[src/rtl/axi_ic_pkg.sv]
// Shared AXI interconnect definitions: BRESP encodings and default sizing
// for the write-response routing path.
package axi_ic_pkg;
    localparam int RESP_W    = 2;
    localparam int DEPTH_DEF = 4;

    typedef enum logic [RESP_W-1:0] {
        OKAY   = 2'b00,
        EXOKAY = 2'b01,
        SLVERR = 2'b10,
        DECERR = 2'b11
    } bresp_e;
endpackage

[src/rtl/sync_order_fifo.sv]
// Small synchronous FIFO recording which master issued each outstanding AW.
// Push while full and pop while empty are ignored; pointers wrap naturally.
module sync_order_fifo #(
    parameter int DEPTH = 4,
    parameter int W     = 1
) (
    input  logic                     clk,
    input  logic                     rst_n,
    input  logic                     push,
    input  logic [W-1:0]             din,
    input  logic                     pop,
    output logic [W-1:0]             dout,
    output logic                     full,
    output logic                     empty,
    output logic [$clog2(DEPTH):0]   count
);
    localparam int AW = $clog2(DEPTH);

    logic [DEPTH-1:0][W-1:0] mem;
    logic [AW-1:0]           wptr, rptr;
    logic                    push_ok, pop_ok;

    assign full    = (count == (AW+1)'(DEPTH));
    assign empty   = (count == '0);
    assign push_ok = push && !full;
    assign pop_ok  = pop && !empty;
    assign dout    = mem[rptr];

    always_ff @(posedge clk or negedge rst_n) begin
        if (!rst_n) begin
            mem   <= '0;
            wptr  <= '0;
            rptr  <= '0;
            count <= '0;
        end else begin
            if (push_ok) begin
                mem[wptr] <= din;
                wptr      <= wptr + 1'b1;
            end
            if (pop_ok)
                rptr <= rptr + 1'b1;
            case ({push_ok, pop_ok})
                2'b10:   count <= count + 1'b1;
                2'b01:   count <= count - 1'b1;
                default: count <= count;
            endcase
        end
    end
endmodule

[src/rtl/write_resp_demux.sv]
// Routes slave B responses back to the master that issued the matching AW,
// in issue order, through a single output holding register.
module write_resp_demux #(
    parameter int DEPTH  = axi_ic_pkg::DEPTH_DEF,
    parameter int RESP_W = axi_ic_pkg::RESP_W
) (
    input  logic                      ACLK,
    input  logic                      ARESETN,
    input  logic                      aw_push,
    input  logic                      aw_sel,
    output logic                      aw_full,
    input  logic                      S_BVALID,
    input  logic [RESP_W-1:0]         S_BRESP,
    output logic                      S_BREADY,
    output logic                      M0_BVALID,
    output logic [RESP_W-1:0]         M0_BRESP,
    input  logic                      M0_BREADY,
    output logic                      M1_BVALID,
    output logic [RESP_W-1:0]         M1_BRESP,
    input  logic                      M1_BREADY,
    output logic [$clog2(DEPTH):0]    outstanding,
    output logic                      ovf_err
);
    logic              hold_valid, hold_dst;
    logic [RESP_W-1:0] hold_resp;
    logic              head, fifo_empty, drain, cap;

    // Only the addressed master's BREADY can release the holding register.
    assign drain    = hold_valid && (hold_dst ? M1_BREADY : M0_BREADY);
    assign S_BREADY = !fifo_empty && (!hold_valid || drain);
    assign cap      = S_BVALID && S_BREADY;

    sync_order_fifo #(.DEPTH(DEPTH), .W(1)) u_order (
        .clk   (ACLK),
        .rst_n (ARESETN),
        .push  (aw_push),
        .din   (aw_sel),
        .pop   (cap),
        .dout  (head),
        .full  (aw_full),
        .empty (fifo_empty),
        .count (outstanding)
    );

    assign M0_BVALID = hold_valid && !hold_dst;
    assign M1_BVALID = hold_valid &&  hold_dst;
    assign M0_BRESP  = M0_BVALID ? hold_resp : '0;
    assign M1_BRESP  = M1_BVALID ? hold_resp : '0;

    always_ff @(posedge ACLK or negedge ARESETN) begin
        if (!ARESETN) begin
            hold_valid <= 1'b0;
            hold_dst   <= 1'b0;
            hold_resp  <= '0;
            ovf_err    <= 1'b0;
        end else begin
            if (aw_push && aw_full)
                ovf_err <= 1'b1;
            if (cap) begin
                hold_valid <= 1'b1;
                hold_dst   <= head;
                hold_resp  <= S_BRESP;
            end else if (drain) begin
                hold_valid <= 1'b0;
            end
        end
    end
endmodule

[config.mk]
export PLATFORM = ihp-sg13g2
export DESIGN_NAME = write_resp_demux
export DESIGN_NICKNAME = d
export VERILOG_FILES = /design/src/rtl/axi_ic_pkg.sv /design/src/rtl/sync_order_fifo.sv /design/src/rtl/write_resp_demux.sv
export SDC_FILE = /design/constraint.sdc
export NUM_CORES = 1
export LEC_CHECK = 0
export ABC_AREA = 1
export ABC_CLOCK_PERIOD_IN_PS = 1480
export BUFFER_PORTS_ARGS = -buffer_cell sg13g2_buf_2
export CAP_MARGIN = 10
export CORE_AREA = 20 20 83 86
export DETAILED_ROUTE_END_ITERATION = 8
export DIE_AREA = 0 0 103 106
export PLACE_DENSITY = 0.63
export SLEW_MARGIN = 20
export SYNTH_ARGS = -nofsm -noshare
export SYNTH_HDL_FRONTEND = slang
export SYNTH_HIERARCHICAL = 1
export SYNTH_SLANG_ARGS = --single-unit
[constraint.sdc]
create_clock -name ACLK -period 1.48 [get_ports ACLK]
set_clock_uncertainty 0.2 [all_clocks]
set_input_delay 0.074 -clock ACLK [delete_from_list [all_inputs] [get_ports ACLK]]
set_output_delay 0.074 -clock ACLK [all_outputs]
set_load 0.03 [all_outputs]
==> impl_metrics.json, run 1 <==
{
  "num_rows": 16,
  "wirelength_um": 2724,
  "rsz0062_at_grt": "false",
  "max_cap_viol_count": 0,
  "slowest_stage": "dlygate4sd3_1",
  "status": "finished clean",
  "end_kind": "register",
  "arrival_ns": 1.22,
  "nets": 147,
  "io_pins": 21,
  "hpwl_um": 2217,
  "period_minus_slack_ns": 1.357,
  "clkTransAtPathRegs_ns": 0.05,
  "worst_pin_slew_ns": 0.2341,
  "r2r_start": "u_order/count[2]",
  "max_freq_mhz": 737.1,
  "clockBufferDepth": 2,
  "period_share_pct": 91.67,
  "syn-cell-area_mm2": 0.001510,
  "syn_avg_cell_area_um2": 15.25,
  "grt_use_total_pct": 3.901,
  "io_buffers": 20,
  "yosysMostFrequentCell": "nand2_1",
  "clkLatencyLatePin_ns": 0.18,
  "cts_made_buffers": 5,
  "ys.flop_type": "dfrbpq_1",
  "cts.sinks": 16,
  "ant_nets": 0,
  "post_cts.repair.setup_buffers": 0,
  "use_metal3_pct": 6.419,
  "crit_cells": 11,
  "area_growth_syn_to_layout_pct": 25.84,
  "register_area_um2": 787.5,
  "r2r_slack_ns": 0.12,
  "hold_viol": 0,
  "setup_viol": 0,
  "synth.area.top_cells": "dfrbpq_1, nand2_1, inv_1",
  "fill_cells": 233,
  "synth-seq-cells": 16,
  "start_kind": "input pin",
  "setup.worst_path.start": "M0_BREADY",
  "slew_headroom_pct": 90.66,
  "ff2ff_path_depth": 11,
  "whs_ns": 0.05128,
  "first_pass_iters": 4,
  "slowest_delay_ns": 0.34,
  "r2r_end": "u_order/count[2]",
  "synth_common_cells": "nand2_1, dfrbpq_1, inv_1, nand2_2",
  "design.core.area_mm2": 0.003774,
  "critical_path.max_fanout": 5,
  "cts_root_buffer": "buf_2",
  "slew_viol_final": 0,
  "synthCells": 99,
  "cp_cell_sequence": "dlygate4sd3_1 -> buf_2 -> nor3_1 -> nor2_2 -> nand3_1 -> inv_1 -> inv_1 -> a21oi_1 -> nand3_1 -> nand2_1 -> xnor2_1",
  "multi_input_area_um2": 624.2,
  "grt_use_metal2_pct": 9.655,
  "yosys.area.top_type": "dfrbpq_1",
  "grt_pass1_wl_um": 4449,
  "drv_fanout": 0,
  "path_buf_inv": 4,
  "drive_above_1_share_pct": 30.15,
  "antenna_found_initial": 0,
  "grt_overflow": 0,
  "syn_nets": 108,
  "grt_max_degree": 9,
  "routedWlPerCell_um": 20.03,
  "grt_use_metal4_pct": 0,
  "drcViolationCount": 0,
  "vdd_drop_max_mv": 4.921,
  "grt_pass1_vias": 775,
  "power_w": 0.001841,
  "drtIter0Drc": 22,
  "start_util_pct": 40.00,
  "place_congestion": 0.5318,
  "endpoint": "u_order/count[2]",
  "min_path_type": "in2reg",
  "cts_tree": "done",
  "die_x_um": 103,
  "busiest_layer": "Metal2",
  "fin_area_mm2": 0.001900,
  "worst_ep_required_time_ns": 1.34,
  "antennaDiodeCount": 0,
  "vias": 716,
  "via_per_inst": 5.265,
  "crit_type": "in2reg",
  "synth_top_area_share_pct": 51.92,
  "ys_types": 19,
  "finalSetupTns_ns": 0,
  "taps": 0,
  "htree_levels": 2,
  "die_y_um": 106,
  "p_leak_nw": 125.9,
  "synth-seq-area-share_pct": 51.92,
  "dieArea_mm2": 0.01092,
  "critPathTopFamily": "buffers and inverters",
  "yosysWarnings": 4,
  "postLayoutCoreUtil_pct": 50.34,
  "powerDensity_mw_per_mm2": 969.1,
  "dpl-instance-area_mm2": 0.001720
}
==> worst min path at each step <==
stage                         endpoint  slack (ns)  startpoint  cells after the start
after floorplan               hold_dst       -0.03     ARESETN                      0
after global placement    hold_resp[1]        0.06  S_BRESP[1]                      3
after detailed placement  hold_resp[1]        0.06  S_BRESP[1]                      3
after CTS                   hold_valid        0.04   M1_BREADY                      5
after global routing        hold_valid        0.05   M1_BREADY                      5
final                       hold_valid        0.05   M1_BREADY                      5
==> power breakdown <==
group	switching, W	internal, W
Sequential	0.0000968	0.000872
Clock	0.0000918	0.0000667
Combinational	0.000430	0.000284
==> flip-flops by register name, summed over array words and instances, names as in the netlist <==
name           cells
u_order/rptr       2
u_order/wptr       2
ovf_err            1
u_order/count      3
hold_valid         1
hold_resp          2
u_order/mem        4
hold_dst           1
==> stage by stage <==
step	cells	setup WS, ns
2_1_floorplan	99	0.02052
3_3_place_gp	123	0.1742
5_1_grt	136	0.008219
3_5_place_dp	123	0.1120
4_1_cts	136	0.08757
6_report	136	0.1233
==> kinds of logic (layout without fill, tap and decap cells) <==
| logic type | count (synthesis) | in the layout | share of synthesized area (%) |
|---|---|---|---|
| buf+inv | 18 | 55 | 6.731 |
| xor+xnor | 6 | 6 | 5.769 |
| flops | 16 | 16 | 51.92 |
| mux | 1 | 1 | 1.322 |
| simple gates | 48 | 48 | 27.52 |
| compound gates | 10 | 10 | 6.728 |
==> cell type report <==
class	instances	area share, %
multi-input cells	65	32.86
inverters	18	5.349
clock buffers	5	2.388
repair buffers	32	17.96
flip-flops and latches	16	41.45
==> worst min-delay path, stage by stage <==
cell and delay [ns]:
buf_2 0.06, inv_2 0.02, nor2b_2 0.11, nor2_2 0.07
nand2_1 0.04
==> per-layer routing <==
metal   vias to the layer above  wire, um
Metal5                        -         0
Metal4                        0         0
Metal3                        0      1233
Metal2                      316      1491
Metal1                      400         -
==> layout by cell type (no fill, tap or decap) <==
cell           instances
a21oi_2                1
nand2_1               19
nand4_1                3
mux2_2                 1
a22oi_1                1
inv_1                 16
nor2_1                 6
xnor2_1                6
buf_1                  4
dfrbpq_2               2
nand2_2                7
nor3_1                 4
inv_2                  2
nor2_2                 2
dlygate4sd3_1          8
nor2b_2                1
nand3_1                5
dfrbpq_1              14
a21o_1                 1
buf_2                 25
o21ai_1                4
a21oi_1                3
and2_1                 1
==> timing repair <==
action,in CTS,in global routing
endpoints found under the setup margin,0,3
hold buffers,8,0
hold endpoints to repair,11,0
resized for setup,0,2
No activity file was read; power rests on OpenSTA's default activity.
==> run 2: changes to the inputs <==
--- a/config.mk
+++ b/config.mk
@@ -7,11 +7,12 @@
 export LEC_CHECK = 0
 export ABC_AREA = 1
 export ABC_CLOCK_PERIOD_IN_PS = 1480
-export BUFFER_PORTS_ARGS = -buffer_cell sg13g2_buf_2
+export BUFFER_PORTS_ARGS = -buffer_cell sg13g2_buf_4
 export CAP_MARGIN = 10
 export CORE_AREA = 20 20 83 86
 export DETAILED_ROUTE_END_ITERATION = 8
 export DIE_AREA = 0 0 103 106
+export HOLD_SLACK_MARGIN = 0.1
 export PLACE_DENSITY = 0.63
 export SLEW_MARGIN = 20
 export SYNTH_ARGS = -nofsm -noshare
==> run 2 against run 1 <==
Compared with the run above:
- setup slack worse by 0.035 ns
- die area stayed put
- sequential cell count stayed put
- routed wire length is 6.8% higher
- combinational power is 24% higher
- clock-buffer cell count stayed put
- cell area is 13% higher
- utilization is 6.3 points higher
- maximum frequency is 2.5% lower
- sequential power hardly changed
==> impl_metrics.json, run 2 (synthesized netlist as in run 1, its figures left out) <==
{
  "max_freq_mhz": 718.8,
  "drv_fanout": 0,
  "switchingPower_w": 0.0006444,
  "combPwrFrac_pct": 43.9,
  "nets": 155,
  "p_seq_share_pct": 48.1,
  "num_rows": 16,
  "crit_type": "reg2reg",
  "end_kind": "register",
  "design.core.area_mm2": 0.003774,
  "finalSetupTns_ns": 0,
  "largest_reg_flops": 4,
  "cts_root_buffer": "buf_2",
  "taps": 0,
  "worst_pin_slew_ns": 0.2411,
  "routedWlPerCell_um": 20.20,
  "die_y_um": 106,
  "min_path_type": "in2async",
  "grt_use_total_pct": 4.258,
  "p_int_w": 0.001372,
  "drtIter0Drc": 26,
  "slew_headroom_pct": 90.38,
  "first_pass_iters": 4,
  "antennaDiodeCount": 0,
  "powerDensity_mw_per_mm2": 942.6,
  "dieArea_mm2": 0.01092,
  "start_util_pct": 40.00,
  "setup_viol": 0,
  "pwr-share-clk_pct": 8.0,
  "hold_viol": 0,
  "critical_path.max_fanout": 5,
  "mostFrequentLayoutCells": "buf_4, nand2_1, inv_1",
  "rsz0062_at_grt": "false",
  "mostFrequentLayoutCell": "buf_4",
  "setup.worst_path.start": "u_order/count[0]",
  "r2r_end": "u_order/mem[0]",
  "top_regs": "u_order/mem (4), u_order/count (3)",
  "vias": 757,
  "endpoint": "u_order/mem[0]",
  "fin_area_mm2": 0.002139,
  "cts_tree": "done",
  "ant_nets": 0,
  "worst_ep_required_time_ns": 1.35,
  "ff2ff_path_depth": 6,
  "cts.sinks": 16,
  "grt_pass1_wl_um": 4852,
  "period_minus_slack_ns": 1.391,
  "slew_viol_final": 0,
  "clockBufferDepth": 2,
  "clkLatencyLatePin_ns": 0.19,
  "antenna_found_initial": 0,
  "io_pins": 21,
  "dpl-instance-area_mm2": 0.001829,
  "grt_pass1_vias": 799,
  "grt_overflow": 0,
  "start_kind": "register",
  "grt_max_degree": 9,
  "period_share_pct": 94.00,
  "r2r_start": "u_order/count[0]",
  "vdd_drop_max_mv": 17.20,
  "arrival_ns": 1.26,
  "io_buffers": 20,
  "via_per_inst": 5.257,
  "place_congestion": 0.5225,
  "status": "finished clean",
  "cts_made_buffers": 5,
  "wirelength_um": 2909,
  "largest_register": "u_order/mem",
  "area_growth_syn_to_layout_pct": 41.71,
  "drive_above_1_share_pct": 30.56,
  "max_cap_viol_count": 0,
  "htree_levels": 2,
  "hpwl_um": 2227,
  "clkTransAtPathRegs_ns": 0.05,
  "drcViolationCount": 0,
  "p_leak_nw": 117.6,
  "r2r_slack_ns": 0.09,
  "switching_share_pct": 31.95,
  "die_x_um": 103
}
==> run 2: changes by cell type in the layout (fill, tap and decap cells not counted), sizes merged <==
cell	change
buf	+1
dlygate4sd3	+7
==> run 2: through the flow <==
step / utilization, % / worst slack (ns) / power (W) / instances / hold slack, ns
floorplan: - / 0.02052 / 0.001451 / 99 / -0.02899
global placement: 48.46 / 0.1683 / 0.001715 / 123 / 0.06162
detailed placement: 48.46 / 0.09570 / 0.001732 / 123 / 0.06699
CTS: 56.15 / 0.01477 / 0.002006 / 143 / 0.1038
global route: 56.68 / 0.001007 / 0.002148 / 144 / 0.1091
finish: 56.68 / 0.08876 / 0.002016 / 144 / 0.1031
==> run 2: per-layer routing <==
| metal | GRT usage, % | vias up | wire length (um) |
|---|---|---|---|
| Metal1 | - | 413 | - |
| Metal2 | 11.36 | 331 | 1622 |
| Metal3 | 6.419 | 13 | 1255 |
| Metal4 | 0 | 0 | 31 |
| Metal5 | 0 | - | 0 |
==> run 2: worst min-delay path by stage <==
stage / start / end
6_report: ARESETN / hold_dst
5_1_grt: ARESETN / u_order/rptr[1]
4_1_cts: hold_resp[0] / hold_resp[0]
3_5_place_dp: S_BRESP[1] / hold_resp[1]
3_3_place_gp: S_BRESP[1] / hold_resp[1]
2_1_floorplan: ARESETN / hold_dst
==> run 2: critical path: stages (launching register included) <==
cell and delay [ns]:
dfrbpq_2 0.22, nor2_2 0.05, buf_2 0.11, a21oi_2 0.10, nand3_1 0.11, o21ai_1 0.10
dlygate4sd3_1 0.38
==> run 2: power by group through the flow <==
stage | sequential (W) | combinational [W] | clock [W]
4_1_cts | 0.000962 | 0.000878 | 0.000165
3_5_place_dp | 0.000976 | 0.000756 | 0
5_1_grt | 0.000990 | 0.000972 | 0.000187
2_1_floorplan | 0.000991 | 0.000460 | 0
6_report | 0.000970 | 0.000886 | 0.000161
3_3_place_gp | 0.000970 | 0.000745 | 0
==> run 2: final cells by class <==
cell class	instances	area, um2
inverter	18	101.6
sequential	16	789.3
timing repair buffer	40	573.4
multi-input combinational	65	629.6
fill	213	1635
clock buffer	5	45.36
==> run 2: timing repair <==
action                                 in CTS  in global routing
endpoints found under the hold margin      16                  0
setup endpoints to repair                   0                  5
setup buffers                               0                  1
gates resized for setup                     0                  5
hold buffers                               15                  0
==> run 3: changes to the inputs <==
--- a/config.mk
+++ b/config.mk
@@ -13,7 +13,9 @@
 export DETAILED_ROUTE_END_ITERATION = 8
 export DIE_AREA = 0 0 103 106
 export HOLD_SLACK_MARGIN = 0.1
+export MAX_ROUTING_LAYER = Metal4
 export PLACE_DENSITY = 0.63
+export SETUP_SLACK_MARGIN = 0.4
 export SLEW_MARGIN = 20
 export SYNTH_ARGS = -nofsm -noshare
 export SYNTH_HDL_FRONTEND = slang
==> run 3 against run 2 <==
Compared with the run above:
- utilization rose by 6.1 points
- setup slack improved by 0.12 ns
- power rose by 13%
- sequential power decreased by 0.5%
- sequential cell count stayed put
- sequential share of layout area shrank 3.4 points
- non-clock buffer count grew 14
- maximum frequency increased by 9.3%
- global-route usage is 1.9 points higher
- critical endpoint is now u_order/count[0]
- largest cell class unchanged
==> impl_metrics.json, run 3 (synthesized netlist as in run 1, its figures left out) <==
{
  "status": "finished clean",
  "fin_area_mm2": 0.002370,
  "drtIter0Drc": 29,
  "drcViolationCount": 0,
  "largest_register": "u_order/mem",
  "metal2_length_um": 2025,
  "drive_above_1_share_pct": 44.72,
  "grt_use_total_pct": 6.159,
  "slew_headroom_pct": 90.56,
  "r2r_start": "u_order/count[0]",
  "min_path_type": "reg2reg",
  "worst_ep_required_time_ns": 1.35,
  "cts_made_buffers": 5,
  "largest_reg_flops": 4,
  "grt_max_degree": 9,
  "design.core.area_mm2": 0.003774,
  "nets": 169,
  "num_rows": 16,
  "slew_viol_final": 0,
  "die_y_um": 106,
  "place_congestion": 0.6103,
  "dieArea_mm2": 0.01092,
  "p_leak_nw": 108.7,
  "setup_viol": 0,
  "setup.worst_path.start": "u_order/count[0]",
  "die_x_um": 103,
  "metal3_wirelength_um": 1372,
  "clockBufferDepth": 2,
  "cts_root_buffer": "buf_2",
  "start_kind": "register",
  "drv_fanout": 0,
  "grt_pass1_vias": 837,
  "routedWlPerCell_um": 22.35,
  "clkLatencyLatePin_ns": 0.18,
  "wl_metal4_um": 200,
  "period_minus_slack_ns": 1.273,
  "clkTransAtPathRegs_ns": 0.05,
  "htree_levels": 2,
  "rsz0062_at_grt": "true",
  "hp-start": "u_order/mem[0]",
  "wirelength_um": 3598,
  "finalSetupTns_ns": 0,
  "max_freq_mhz": 785.5,
  "area_growth_syn_to_layout_pct": 56.97,
  "powerDensity_mw_per_mm2": 961.0,
  "io_buffers": 20,
  "arrival_ns": 1.14,
  "mostFrequentLayoutCell": "buf_1",
  "ant_nets": 0,
  "grt_pass1_wl_um": 5083,
  "first_pass_iters": 4,
  "mostFrequentLayoutCells": "buf_1, buf_4, nand2_2",
  "cts.sinks": 16,
  "start_util_pct": 40.00,
  "dpl-instance-area_mm2": 0.001842,
  "worst_pin_slew_ns": 0.2368,
  "hold_viol": 0,
  "via_per_inst": 5.516,
  "cts_tree": "done",
  "end_kind": "register",
  "antennaDiodeCount": 0,
  "taps": 0,
  "antenna_found_initial": 0,
  "io_pins": 21,
  "crit_type": "reg2reg",
  "critical_path.max_fanout": 3,
  "vdd_drop_max_mv": 15.15,
  "max_cap_viol_count": 0,
  "period_share_pct": 86.02,
  "grt_overflow": 0,
  "vias": 888,
  "hpwl_um": 2141,
  "top_regs": "u_order/mem (4), u_order/count (3)"
}
run 3: cell count changes in the layout (fill, tap and decap cells not counted), sizes merged:
| cell | before | now |
|---|---|---|
| buf | 30 | 54 |
| dlygate4sd3 | 15 | 8 |
run 3: layout make-up:
type,instances,area [um2]
fill,194,1404
inverter,18,119.8
multi-input combinational,65,704.0
timing repair buffer,54,685.8
sequential,16,792.9
clock buffer,8,67.13
run 3: per-layer routing:
layer	vias up	track usage, %	part of all wire [%]
Metal1	450	-	-
Metal3	35	6.452	38
Metal4	0	0	5.6
Metal2	403	11.91	56
Metal5	-	-	0
run 3: final timing paths:
| check | slack, ns | to | depth (start not counted) |
|---|---|---|---|
| setup / recovery | 0.21 | u_order/count[0] | 10 |
| hold / removal | 0.1 | u_order/mem[0] | 2 |
| setup reg to reg | 0.21 | u_order/count[0] | 10 |
| hold reg to reg | 0.1 | u_order/mem[0] | 2 |
| max in group asynchronous | 0.55 | u_order/count[2] | 3 |
| min in group asynchronous | 0.23 | u_order/mem[3] | 2 |
run 3: power breakdown:
group          total, W  internal (W)  switching [W]
logic           0.00112      0.000532       0.000590
registers      0.000965      0.000878      0.0000874
clock network  0.000189     0.0000895      0.0000998
total           0.00228       0.00150       0.000777
run 3: metrics by stage:
| step | hold WS (ns) | util (%) | setup WS [ns] | cells | power (W) |
|---|---|---|---|---|---|
| global route | 0.1075 | 62.79 | 0.1592 | 161 | 0.002411 |
| finish | 0.09737 | 62.79 | 0.2069 | 161 | 0.002277 |
| detailed placement | 0.05064 | 48.80 | 0.08118 | 122 | 0.001751 |
| floorplan | -0.02899 | - | 0.1651 | 99 | 0.001474 |
| global placement | 0.05059 | 48.80 | 0.1258 | 122 | 0.001738 |
| CTS | -0.1326 | 58.22 | 0.2740 | 155 | 0.002103 |
run 3: timing repair:
| action | 4_1_cts | 5_1_grt |
|---|---|---|
| pin swaps | 7 | 6 |
| setup buffers | 18 | 5 |
| hold buffers | 7 | 1 |
| setup endpoints to repair | 10 | 20 |
| endpoints found under the hold margin | 16 | 3 |
| gates resized for setup | 9 | 24 |
run 3: critical path, stage by stage (launching register included):
cell and delay (ns):
dfrbpq_2 0.20, nor2_2 0.07, nand2_2 0.07, buf_1 0.07, buf_1 0.07, buf_2 0.07
buf_2 0.07, nand2_2 0.06, nand2_2 0.07, and2_2 0.12, xnor2_1 0.09
